==> config.mk <==
export PLATFORM = ihp-sg13g2
export DESIGN_NAME = led_seq_ctrl
export DESIGN_NICKNAME = d
export VERILOG_FILES = /design/src/rtl/led_seq_ctrl.sv
export SDC_FILE = /design/constraint.sdc
export NUM_CORES = 1
export LEC_CHECK = 0
export ABC_CLOCK_PERIOD_IN_PS = 3850
export BUFFER_PORTS_ARGS = -buffer_cell sg13g2_buf_2
export CORE_UTILIZATION = 45
export DETAILED_ROUTE_END_ITERATION = 7
export SLEW_MARGIN = 40
export SYNTH_ARGS = -nofsm -noshare
export SYNTH_HDL_FRONTEND = slang
export SYNTH_SLANG_ARGS = --single-unit
export TNS_END_PERCENT = 5
==> constraint.sdc <==
create_clock -name clk -period 3.85 [get_ports clk]
set_clock_uncertainty 0.2 [all_clocks]
set_input_delay 0.385 -clock clk [delete_from_list [all_inputs] [get_ports clk]]
set_output_delay 0.385 -clock clk [all_outputs]
set_load 0.1 [all_outputs]
==> src/rtl/led_seq_ctrl.sv <==
// led_seq_ctrl: debounced-button RUN/PAUSE controller driving a 16-LED one-hot rotator.
// Optional macro LED_SEQ_STEP_EN compiles in single-step support (btn_step debouncer).

module led_seq_debounce #(
    parameter int unsigned DEBOUNCE_CYCLES = 100_000
) (
    input  logic clk,
    input  logic reset_n,
    input  logic btn,
    output logic press
);
    localparam int unsigned      CNT_W    = $clog2(DEBOUNCE_CYCLES + 1);
    localparam logic [CNT_W-1:0] CNT_LAST = CNT_W'(DEBOUNCE_CYCLES - 1);
    localparam logic [CNT_W-1:0] CNT_ONE  = CNT_W'(1);

    logic             sync1_r;
    logic             sync2_r;
    logic             level_r;
    logic             level_d_r;
    logic [CNT_W-1:0] cnt_r;

    // Synchronize the raw button and accept a new level only after it has been stable long enough
    always_ff @(posedge clk or negedge reset_n) begin
        if (!reset_n) begin
            sync1_r   <= 1'b0;
            sync2_r   <= 1'b0;
            level_r   <= 1'b0;
            level_d_r <= 1'b0;
            cnt_r     <= '0;
        end else begin
            sync1_r   <= btn;
            sync2_r   <= sync1_r;
            level_d_r <= level_r;
            if (sync2_r != level_r) begin
                if (cnt_r == CNT_LAST) begin
                    level_r <= sync2_r;
                    cnt_r   <= '0;
                end else begin
                    cnt_r <= cnt_r + CNT_ONE;
                end
            end else begin
                cnt_r <= '0;
            end
        end
    end

    // Only the debounced rising edge is an event; releases are silent
    assign press = level_r & ~level_d_r;
endmodule

module led_seq_ctrl #(
    parameter int unsigned BASE_DIV        = 10_000_000,
    parameter int unsigned DEBOUNCE_CYCLES = 100_000
) (
    input  logic        clk,
    input  logic        reset_n,
    input  logic        btn_run,
    input  logic        btn_dir,
    input  logic        btn_step,
    input  logic        btn_speed,
    output logic [15:0] led_out,
    output logic [1:0]  state_out,
    output logic        dir_out,
    output logic [1:0]  speed_out,
    output logic        tick
);
    localparam int unsigned      PRE_W   = $clog2(BASE_DIV + 1);
    localparam logic [PRE_W-1:0] PRE_ONE = PRE_W'(1);

    typedef enum logic [1:0] {
        ST_IDLE  = 2'b00,
        ST_RUN   = 2'b01,
        ST_PAUSE = 2'b10
    } state_e;

    state_e             state_r;
    state_e             state_nxt_s;
    logic [15:0]        led_r;
    logic [15:0]        led_nxt_s;
    logic               dir_r;
    logic               dir_nxt_s;
    logic [1:0]         speed_r;
    logic [1:0]         speed_nxt_s;
    logic               tick_r;
    logic               tick_nxt_s;
    logic [PRE_W-1:0]   presc_r;
    logic [PRE_W-1:0]   presc_nxt_s;
    logic [PRE_W-1:0]   period_s;
    logic               terminal_s;
    logic               run_press_s;
    logic               dir_press_s;
    logic               step_press_s;
    logic               speed_press_s;

    function automatic logic [15:0] rotate(input logic [15:0] v, input logic right);
        logic [15:0] r;
        if (right) begin
            r = {v[0], v[15:1]};
        end else begin
            r = {v[14:0], v[15]};
        end
        return r;
    endfunction

    led_seq_debounce #(.DEBOUNCE_CYCLES(DEBOUNCE_CYCLES)) u_db_run (
        .clk(clk), .reset_n(reset_n), .btn(btn_run), .press(run_press_s)
    );
    led_seq_debounce #(.DEBOUNCE_CYCLES(DEBOUNCE_CYCLES)) u_db_dir (
        .clk(clk), .reset_n(reset_n), .btn(btn_dir), .press(dir_press_s)
    );
    led_seq_debounce #(.DEBOUNCE_CYCLES(DEBOUNCE_CYCLES)) u_db_speed (
        .clk(clk), .reset_n(reset_n), .btn(btn_speed), .press(speed_press_s)
    );

`ifdef LED_SEQ_STEP_EN
    led_seq_debounce #(.DEBOUNCE_CYCLES(DEBOUNCE_CYCLES)) u_db_step (
        .clk(clk), .reset_n(reset_n), .btn(btn_step), .press(step_press_s)
    );
`else
    logic unused_step_s;
    assign unused_step_s = btn_step;
    assign step_press_s  = 1'b0;
`endif

    // Each speed step halves the tick period
    assign period_s   = PRE_W'(BASE_DIV) >> speed_r;
    assign terminal_s = (presc_r == (period_s - PRE_ONE));

    // Next-state, rotation, prescaler and control-register updates
    always_comb begin
        state_nxt_s = state_r;
        led_nxt_s   = led_r;
        dir_nxt_s   = dir_r;
        speed_nxt_s = speed_r;
        tick_nxt_s  = 1'b0;
        presc_nxt_s = presc_r;
        case (state_r)
            ST_IDLE: begin
                if (run_press_s) begin
                    state_nxt_s = ST_RUN;
                    led_nxt_s   = 16'h0001;
                    presc_nxt_s = '0;
                end else begin
                    led_nxt_s   = 16'h0000;
                end
            end
            ST_RUN: begin
                if (terminal_s) begin
                    tick_nxt_s  = 1'b1;
                    led_nxt_s   = rotate(led_r, dir_r);
                    presc_nxt_s = '0;
                end else begin
                    presc_nxt_s = presc_r + PRE_ONE;
                end
                if (run_press_s) begin
                    state_nxt_s = ST_PAUSE;
                end else begin
                    state_nxt_s = ST_RUN;
                end
            end
            ST_PAUSE: begin
                // A run press outranks a simultaneous step
                if (run_press_s) begin
                    state_nxt_s = ST_RUN;
                    presc_nxt_s = '0;
                end else if (step_press_s) begin
                    led_nxt_s   = rotate(led_r, dir_r);
                end else begin
                    led_nxt_s   = led_r;
                end
            end
            default: begin
                state_nxt_s = ST_IDLE;
                led_nxt_s   = 16'h0000;
                presc_nxt_s = '0;
            end
        endcase
        if (dir_press_s) begin
            dir_nxt_s = ~dir_r;
        end else begin
            dir_nxt_s = dir_r;
        end
        if (speed_press_s) begin
            speed_nxt_s = speed_r + 2'd1;
            presc_nxt_s = '0;
        end else begin
            speed_nxt_s = speed_r;
        end
    end

    // FSM state register
    always_ff @(posedge clk or negedge reset_n) begin
        if (!reset_n) begin
            state_r <= ST_IDLE;
        end else begin
            state_r <= state_nxt_s;
        end
    end

    // Datapath and output registers
    always_ff @(posedge clk or negedge reset_n) begin
        if (!reset_n) begin
            led_r   <= 16'h0000;
            dir_r   <= 1'b0;
            speed_r <= 2'b00;
            tick_r  <= 1'b0;
            presc_r <= '0;
        end else begin
            led_r   <= led_nxt_s;
            dir_r   <= dir_nxt_s;
            speed_r <= speed_nxt_s;
            tick_r  <= tick_nxt_s;
            presc_r <= presc_nxt_s;
        end
    end

    assign led_out   = led_r;
    assign state_out = state_r;
    assign dir_out   = dir_r;
    assign speed_out = speed_r;
    assign tick      = tick_r;
endmodule

==> flow_summary.toml, run 1 <==
[route]
vias = 4031
initialDrtViolationCount = 169
detail-route-antenna-nets = 0
wl_um = 14700
first_pass_iters = 5
vias_per_cell = 6.22
drc = 0
wl_per_cell_um = 22.6

[timing]
fin_tns_setup_ps = 0
rsz0062_at_grt = "no"
fin_crit_ps = 2240
max_freq_mhz = 446
hold_viol = 1
whs_ps = -1.15
fin_ws_ps = 1610
drv_fanout = 1
slew_headroom_pct = 88.8
tightest_slew_ps = 282
period_share_pct = 58.3
slew_viol_final = 0
setup_viol = 0

[place]
place_area_um2 = 10200
place_ws_ps = 1610
portBuffers = 26
gp_congestion = 0.526
placedCellCount = 623
dp_hpwl_um = 10800

[clocking]
htree_num_levels = 4
cts_setup_buffers = 0
cts_tree = "built"
clkLatencyLatePin_ps = 300
clk_pin_slew_ps = 30
clkSinkCount = 109
cts_root_buf = "buf_8"
clock_path_buffers = 2
cts_buffers = 17

[min_path]
min_from = "u_db_run.sync1_r"
hold_path.class = "flip-flop to flip-flop"
hold_depth = 0
whs_endpoint = "u_db_run.sync2_r"

[global_routing]
grt_busiest_layer = "Metal2"
grt_max_degree = 17
grt-ovfl-total = 0
grt_util_all_layers_pct = 6.03
antenna_found_initial = 0
metal2_usage_pct = 14.5
use_metal4_pct = 0
gr-usage-metal3_pct = 10.0
grt_pass1_wl_um = 24500
grt_pass1_vias = 4171

[yosys]
syn-cell-area_um2 = 10400
syn-instance-count = 598
ys_types = 40
ys_seq_area_share_pct = 51.5
synth_top_area_cell = "dfrbpq_1"
synth_top_cell_area_share_pct = 51.5
synth_flop_cell = "dfrbpq_1"
avgSynthCellArea_um2 = 17.3
synth.area.top_cells = "dfrbpq_1, nor2_1, xnor2_1"
syn-num-nets = 604
yosys_register_bits = 109
yosysWarningCount = 1

[pwr]
p_sw_mw = 0.340
pwr-share-clk_pct = 37.2
comb_power_share_pct = 1.4
power_mw = 2.52
peakVddDrop_v = 0.00301
p_leak_nw = 758
p_int_mw = 2.18
seqPwrFrac_pct = 61.4
p_sw_share_pct = 13.5
pwr_density_cell_nw_per_um2 = 227

[final_layout]
area_growth_pct = 7.02
nets = 653
final_common_cell = "dfrbpq_1"
fin_cells = 648
fillers = 1258
post-route-cell-area_um2 = 11100
num_antenna_cells = 0
seqCellArea_um2 = 5340
layout.cells.most_common_list = "dfrbpq_1, nor2_1, nand2_1, o21ai_1, inv_1"
drive_gt1_share_pct = 11.1
multi_input_area_um2 = 4230
fin_util_pct = 49.8

[critical_path]
cp-end-kind = "flip-flop"
critPathArrivalTime_ps = 2220
rrSetupSlack_ps = 1610
rr_startpoint = "speed_out[1]"
start_kind = "flip-flop"
r2r_end = "presc_r[16]"
cp_max_fo = 8
timing.reg2reg.worst_path_depth = 10
path_class = "flip-flop to flip-flop"
cp.required_ps = 3820

[run]
max_cap_viol_count = 0

[run_status]
status = "finished, violations left"
violations = "hold timing, fanout limit"

[die]
die_w_um = 187
die_h_um = 187
initial_core_util_pct = 46.5
core_um2 = 22300
die_area_um2 = 34900
row_count = 39
taps = 0
ioPinCount = 28
[critical path, stage by stage (launching register included)]
cell and delay (ps):
dfrbpq_1 270, buf_1 210, buf_1 160, nor2_1 60
o21ai_1 50, nand4_1 190, nor4_2 230, a21oi_2 200
nor2_2 200, buf_1 270, nor2_2 80
[worst max path at each step]
stage	from	endpoint	slack, ps
2_1_floorplan	speed_out[0]	presc_r[10]	1900
3_3_place_gp	speed_out[1]	presc_r[20]	1660
3_5_place_dp	speed_out[1]	presc_r[21]	1610
4_1_cts	speed_out[1]	presc_r[16]	1590
5_1_grt	speed_out[1]	presc_r[18]	1430
6_report	speed_out[1]	presc_r[16]	1610
[registers in the layout, summed over array words and instances, names as in the netlist, 2 cells and up]
signal            flops
state_out             2
u_db_run.cnt_r       17
u_db_dir.cnt_r       17
u_db_speed.cnt_r     17
led_out              16
presc_r              24
speed_out             2
[power groups by stage]
| stage | Clock (mW) | Combinational, mW | Sequential [mW] |
|---|---|---|---|
| finish | 0.937 | 0.0344 | 1.55 |
| global route | 1.00 | 0.0389 | 1.55 |
| CTS | 0.962 | 0.0353 | 1.55 |
| detailed placement | 0 | 0.0321 | 1.56 |
| global placement | 0 | 0.0313 | 1.56 |
| floorplan | 0 | 0.0104 | 1.56 |
[final cells by class]
class                   count  area share (%)
flip-flops and latches    109            48.1
multi-input cells         419            38.1
clock buffers              17            6.75
repair buffers             64            5.02
inverters                  36            1.83
clock inverters             3           0.147
[kinds of logic after synthesis]
family | Yosys count | synth area share, %
xor+xnor | 69 | 9.66
buf+inv | 70 | 7.70
mux | 6 | 1.05
compound gates | 67 | 6.16
flops | 109 | 51.5
simple gates | 277 | 23.9
[cells in the mapped netlist, types with 10 or more instances]
| library cell | number |
|---|---|
| nor3_1 | 10 |
| a21oi_1 | 11 |
| nor2_2 | 12 |
| inv_1 | 34 |
| nand4_1 | 16 |
| nand3_1 | 26 |
| nor2b_1 | 11 |
| dfrbpq_1 | 109 |
| xor2_1 | 33 |
| and2_1 | 11 |
| o21ai_1 | 49 |
| nand2_1 | 66 |
| nor4_1 | 14 |
| buf_1 | 16 |
| xnor2_1 | 36 |
| nor2_1 | 73 |
[timing repair]
item | in CTS | in global routing
resized for setup | 0 | 0
hold buffers | 5 | 0
hold endpoints to repair | 5 | 0
[routing by layer]
layer	up-vias	routed length [µm]
Metal2	1811	7560
Metal3	68	6770
Metal4	0	340
Metal1	2152	-
Metal5	-	0
Power figures use the tool's default switching activity.
==> run 2, diff against run 1 <==
Settings changed: ABC_CLOCK_PERIOD_IN_PS 3850 to 2300.
Clock period 3.85 ns to 2.3 ns, I/O delays scaled along.
==> run 2 against run 1 <==
The flow finishes with violations (fanout limit). Via count fell by 1.1%. Critical endpoint is now led_out[9]. First-iteration DRC count down 20%. Sequential cell count did not move. Worst hold slack improved by 43 ps. Non-clock buffer count up 6. Die area unchanged. Final cell count grew 0.93%. Final area grew 0.60%. Highest routed layer is now Metal5. Core utilization up 0.30 points. Total power up 67%. Combinational power rose by 76%. Clock power grew 68%.
==> flow_summary.toml, run 2 (synthesized netlist as in run 1, its figures left out) <==
[pwr]
power_mw = 4.22
p_leak_nw = 760
pwr_density_cell_nw_per_um2 = 378
peakVddDrop_v = 0.00437

[final_layout]
drive_gt1_share_pct = 11.5
post-route-cell-area_um2 = 11200
final_common_cell = "dfrbpq_1"
layout.cells.most_common_list = "dfrbpq_1, nor2_1, nand2_1, o21ai_1, inv_1"
fin_util_pct = 50.1
largest_reg_flops = 24
nets = 659
fillers = 1222
num_antenna_cells = 0
largest_register = "presc_r"
area_growth_pct = 7.66

[timing]
max_freq_mhz = 510
drv_fanout = 1
whs_ps = 41.5
fin_tns_setup_ps = 0
setup_viol = 0
hold_viol = 0
slew_viol_final = 0
period_share_pct = 85.2
tightest_slew_ps = 303
fin_crit_ps = 1960
slew_headroom_pct = 87.9
rsz0062_at_grt = "no"

[min_path]
min_from = "u_db_dir.level_r"
hold_path.class = "flip-flop to flip-flop"

[clocking]
cts_buffers = 17
clock_path_buffers = 2
ctsResizeCount = 0
clk_pin_slew_ps = 30
clkLatencyLatePin_ps = 300
cts_tree = "built"
clkSinkCount = 109
htree_num_levels = 4
cts_setup_buffers = 0
cts_root_buf = "buf_8"

[critical_path]
path_class = "flip-flop to flip-flop"
critPathCapture = "led_out[9]"
path_buf_inv = 2
critPathArrivalTime_ps = 1930
rrSetupSlack_ps = 340
cp_top_family = "simple AND/OR/NAND/NOR gates"
cp.required_ps = 2270
startpoint = "speed_out[0]"
cp_num_cells = 9
cp_max_fo = 8
start_kind = "flip-flop"
cp-end-kind = "flip-flop"
r2r_end = "led_out[9]"
rr_startpoint = "speed_out[0]"
cp_cell_sequence = "buf_1, nand2_1, a221oi_1, nand4_1, nor4_2, nand2_2, a21oi_2, buf_2, o21ai_1"
timing.reg2reg.worst_path_depth = 9
slowest_stage = "dfrbpq_1"
cp_slowest_stage_delay_ps = 230

[place]
portBuffers = 26
gp_congestion = 0.519
dp_hpwl_um = 10900
place_area_um2 = 10300

[global_routing]
grt_util_all_layers_pct = 5.90
grt_pass1_wl_um = 24000
grt-ovfl-total = 0
grt_pass1_vias = 4099
antenna_found_initial = 0
grt_busiest_layer = "Metal2"
use_metal4_pct = 0
grt_max_degree = 17
metal2_usage_pct = 14.0
gr-usage-metal3_pct = 9.99

[route]
drc = 0
wl_per_cell_um = 22.6
initialDrtViolationCount = 135
vias_per_cell = 6.10
vias = 3988
detail-route-antenna-nets = 0
first_pass_iters = 5
wl_um = 14800

[die]
core_um2 = 22300
die_w_um = 187
die_area_um2 = 34900
taps = 0
row_count = 39
initial_core_util_pct = 46.5
ioPinCount = 28
die_h_um = 187

[run_status]
violations = "fanout limit"
status = "finished, violations left"

[run]
max_cap_viol_count = 0
## run 2: cell type report
| cell class | count | area [µm²] | area share [%] |
|---|---|---|---|
| timing repair buffer | 70 | 624 | 5.59 |
| clock inverter | 3 | 16.3 | 0.146 |
| inverter | 36 | 203 | 1.82 |
| sequential | 109 | 5340 | 47.8 |
| multi-input combinational | 419 | 4230 | 37.9 |
| clock buffer | 17 | 749 | 6.71 |
## run 2: worst min path at each step
stage | end | cells after the start
floorplan | u_db_dir.sync2_r | 0
finish | u_db_dir.level_d_r | 0
detailed placement | u_db_dir.sync2_r | 0
global placement | u_db_dir.sync2_r | 0
CTS | u_db_speed.level_d_r | 0
global route | u_db_run.level_d_r | 0
## run 2: per-layer routing
metal	vias up	wire length, µm
Metal1	2163	-
Metal2	1779	7860
Metal3	42	6760
Metal4	4	156
Metal5	-	22
## run 2: timing repair
item / in CTS / in global routing
setup endpoints to repair: 0 / 0
hold buffers: 7 / 0
hold endpoints to repair: 7 / 0
## run 2: power breakdown
group          switching [mW]  internal (mW)
Sequential            0.00925           2.58
Combinational          0.0386         0.0217
Clock                   0.522           1.04
## run 2: per-stage QoR
stage	std cells	setup WS [ps]
finish	654	340
detailed placement	627	346
CTS	654	331
floorplan	598	346
global placement	627	381
global route	654	172
==> run 3, diff against run 2 <==
==> constraint.sdc (replaced) <==
create_clock -name clk -period 2.3 [get_ports clk]
set_clock_uncertainty 0.2 [all_clocks]
set_input_delay 0 -clock clk [delete_from_list [all_inputs] [get_ports clk]]
set_output_delay 0 -clock clk [all_outputs]
set_load 0.1 [all_outputs]
==> run 3 against run 2 <==
The flow still finishes with violations (fanout limit). Count of clock-buffer cells in the layout stayed put. Final cell count increased by 0.92%. Highest routed layer is now Metal4. Global-route usage about the same. Critical path depth is 1 lower. Total power hardly changed. Sequential power barely moved. Sequential share of layout area fell by 0.29 points. Final area up 0.62%. Non-clock buffer count up 6. Routed wire length is 1.4% lower. Clock power barely moved. Worst hold slack better by 1.9 ps.
==> flow_summary.toml, run 3 (synthesized netlist as in run 1, its figures left out) <==
[run_status]
status = "finished, violations left"
violations = "fanout limit"

[die]
ioPinCount = 28
initial_core_util_pct = 46.5
row_count = 39
core_um2 = 22300
die_area_um2 = 34900
die_w_um = 187
die_h_um = 187
taps = 0

[place]
portBuffers = 26
place_ws_ps = 324
gp_congestion = 0.521
place_area_um2 = 10300
dp_hpwl_um = 10900

[global_routing]
grt-ovfl-total = 0
metal2_usage_pct = 14.4
grt_busiest_layer = "Metal2"
use_metal4_pct = 0.0386
grt_pass1_wl_um = 24500
grt_max_degree = 17
grt_util_all_layers_pct = 5.94
grt_pass1_vias = 4138
gr-usage-metal3_pct = 9.80
antenna_found_initial = 0

[timing]
setup_viol = 0
rsz0062_at_grt = "no"
whs_ps = 43.4
period_share_pct = 87.1
hold_viol = 0
slew_headroom_pct = 88.9
slew_viol_final = 0
fin_tns_setup_ps = 0
tightest_slew_ps = 279
max_freq_mhz = 499
drv_fanout = 1
fin_ws_ps = 296
fin_crit_ps = 2000

[pwr]
p_int_mw = 3.65
p_sw_mw = 0.566
pwr_density_cell_nw_per_um2 = 375
peakVddDrop_v = 0.0174
comb_power_share_pct = 1.5
p_leak_nw = 751
seqPwrFrac_pct = 61.4
pwr-share-clk_pct = 37.1
p_sw_share_pct = 13.4

[final_layout]
fin_util_pct = 50.4
largest_register = "presc_r"
post-route-cell-area_um2 = 11200
largest_reg_flops = 24
nets = 665
layout.cells.most_common_list = "dfrbpq_1, nor2_1, nand2_1, o21ai_1, buf_1"
drive_gt1_share_pct = 11.2
final_common_cell = "dfrbpq_1"
num_antenna_cells = 0
area_growth_pct = 8.33

[route]
first_pass_iters = 4
wl_metal2_um = 7720
detail-route-antenna-nets = 0
drc = 0
vias_per_cell = 6.15
vias = 4057
wl_um = 14600
initialDrtViolationCount = 244
wl_per_cell_um = 22.1
route.metal3.wl_um = 6690
wl_metal4_um = 195

[clocking]
clock_path_buffers = 2
clkLatencyLatePin_ps = 300
cts_tree = "built"
htree_num_levels = 4
cts_setup_buffers = 0
cts_root_buf = "buf_8"
clkSinkCount = 109
cts_buffers = 17
clk_pin_slew_ps = 30

[critical_path]
timing.reg2reg.worst_path_depth = 8
startpoint = "presc_r[0]"
cp.required_ps = 2270
critPathCapture = "led_out[11]"
r2r_end = "led_out[11]"
cp_max_fo = 7
rr_startpoint = "presc_r[0]"
rrSetupSlack_ps = 300
path_class = "flip-flop to flip-flop"
critPathArrivalTime_ps = 1980
start_kind = "flip-flop"
cp-end-kind = "flip-flop"

[min_path]
hold_path.class = "flip-flop to flip-flop"

[run]
max_cap_viol_count = 0
==> run 3: cell count changes in the layout (fill, tap and decap cells not counted), sizes merged <==
cell,delta
buf,+3
dlygate4sd3,+3
==> run 3: worst min-delay path by stage <==
stage | startpoint | end | slack, ps | depth (start not counted)
3_5_place_dp | btn_dir | u_db_dir.sync1_r | -110 | 1
3_3_place_gp | btn_dir | u_db_dir.sync1_r | -110 | 1
6_report | u_db_dir.level_r | u_db_dir.level_d_r | 40 | 0
2_1_floorplan | btn_dir | u_db_dir.sync1_r | -170 | 0
4_1_cts | u_db_dir.level_r | u_db_dir.level_d_r | 50 | 0
5_1_grt | u_db_dir.level_r | u_db_dir.level_d_r | 60 | 0
==> run 3: stage by stage <==
stage,power [mW],instances
global route,4.33,660
detailed placement,2.67,630
finish,4.22,660
floorplan,2.63,598
CTS,4.25,660
global placement,2.66,630
==> run 3: layer usage <==
metal,share of wire (%),vias to the layer above
Metal5,0,-
Metal4,1.3,0
Metal3,46,44
Metal2,53,1832
Metal1,-,2181
==> run 3: area by class of cell <==
class	instances	area [µm²]
Clock buffer	17	749
Clock inverter	3	16.3
Fill cell	1244	11100
Inverter	36	203
Multi-Input combinational cell	419	4230
Sequential cell	109	5340
Timing Repair Buffer	76	693
==> run 3: power groups by stage <==
stage | Sequential, mW | Combinational, mW | Clock [mW]
2_1_floorplan | 2.61 | 0.0174 | 0
3_3_place_gp | 2.61 | 0.0530 | 0
3_5_place_dp | 2.61 | 0.0554 | 0
4_1_cts | 2.59 | 0.0660 | 1.60
5_1_grt | 2.59 | 0.0722 | 1.67
6_report | 2.59 | 0.0641 | 1.56
==> run 3: repair_timing <==
| item | 4_1_cts | 5_1_grt |
|---|---|---|
| resized for setup | 0 | 0 |
| hold endpoints to repair | 32 | 0 |
| hold buffers | 10 | 0 |
==> run 3: critical path: stages (launching register included) <==
cell and delay, ps:
dfrbpq_1 240, nand4_1 290, a21oi_1 130, nand4_1 200, nor4_2 230, nand2_2 130
a21oi_2 180, buf_1 200, o21ai_1 90
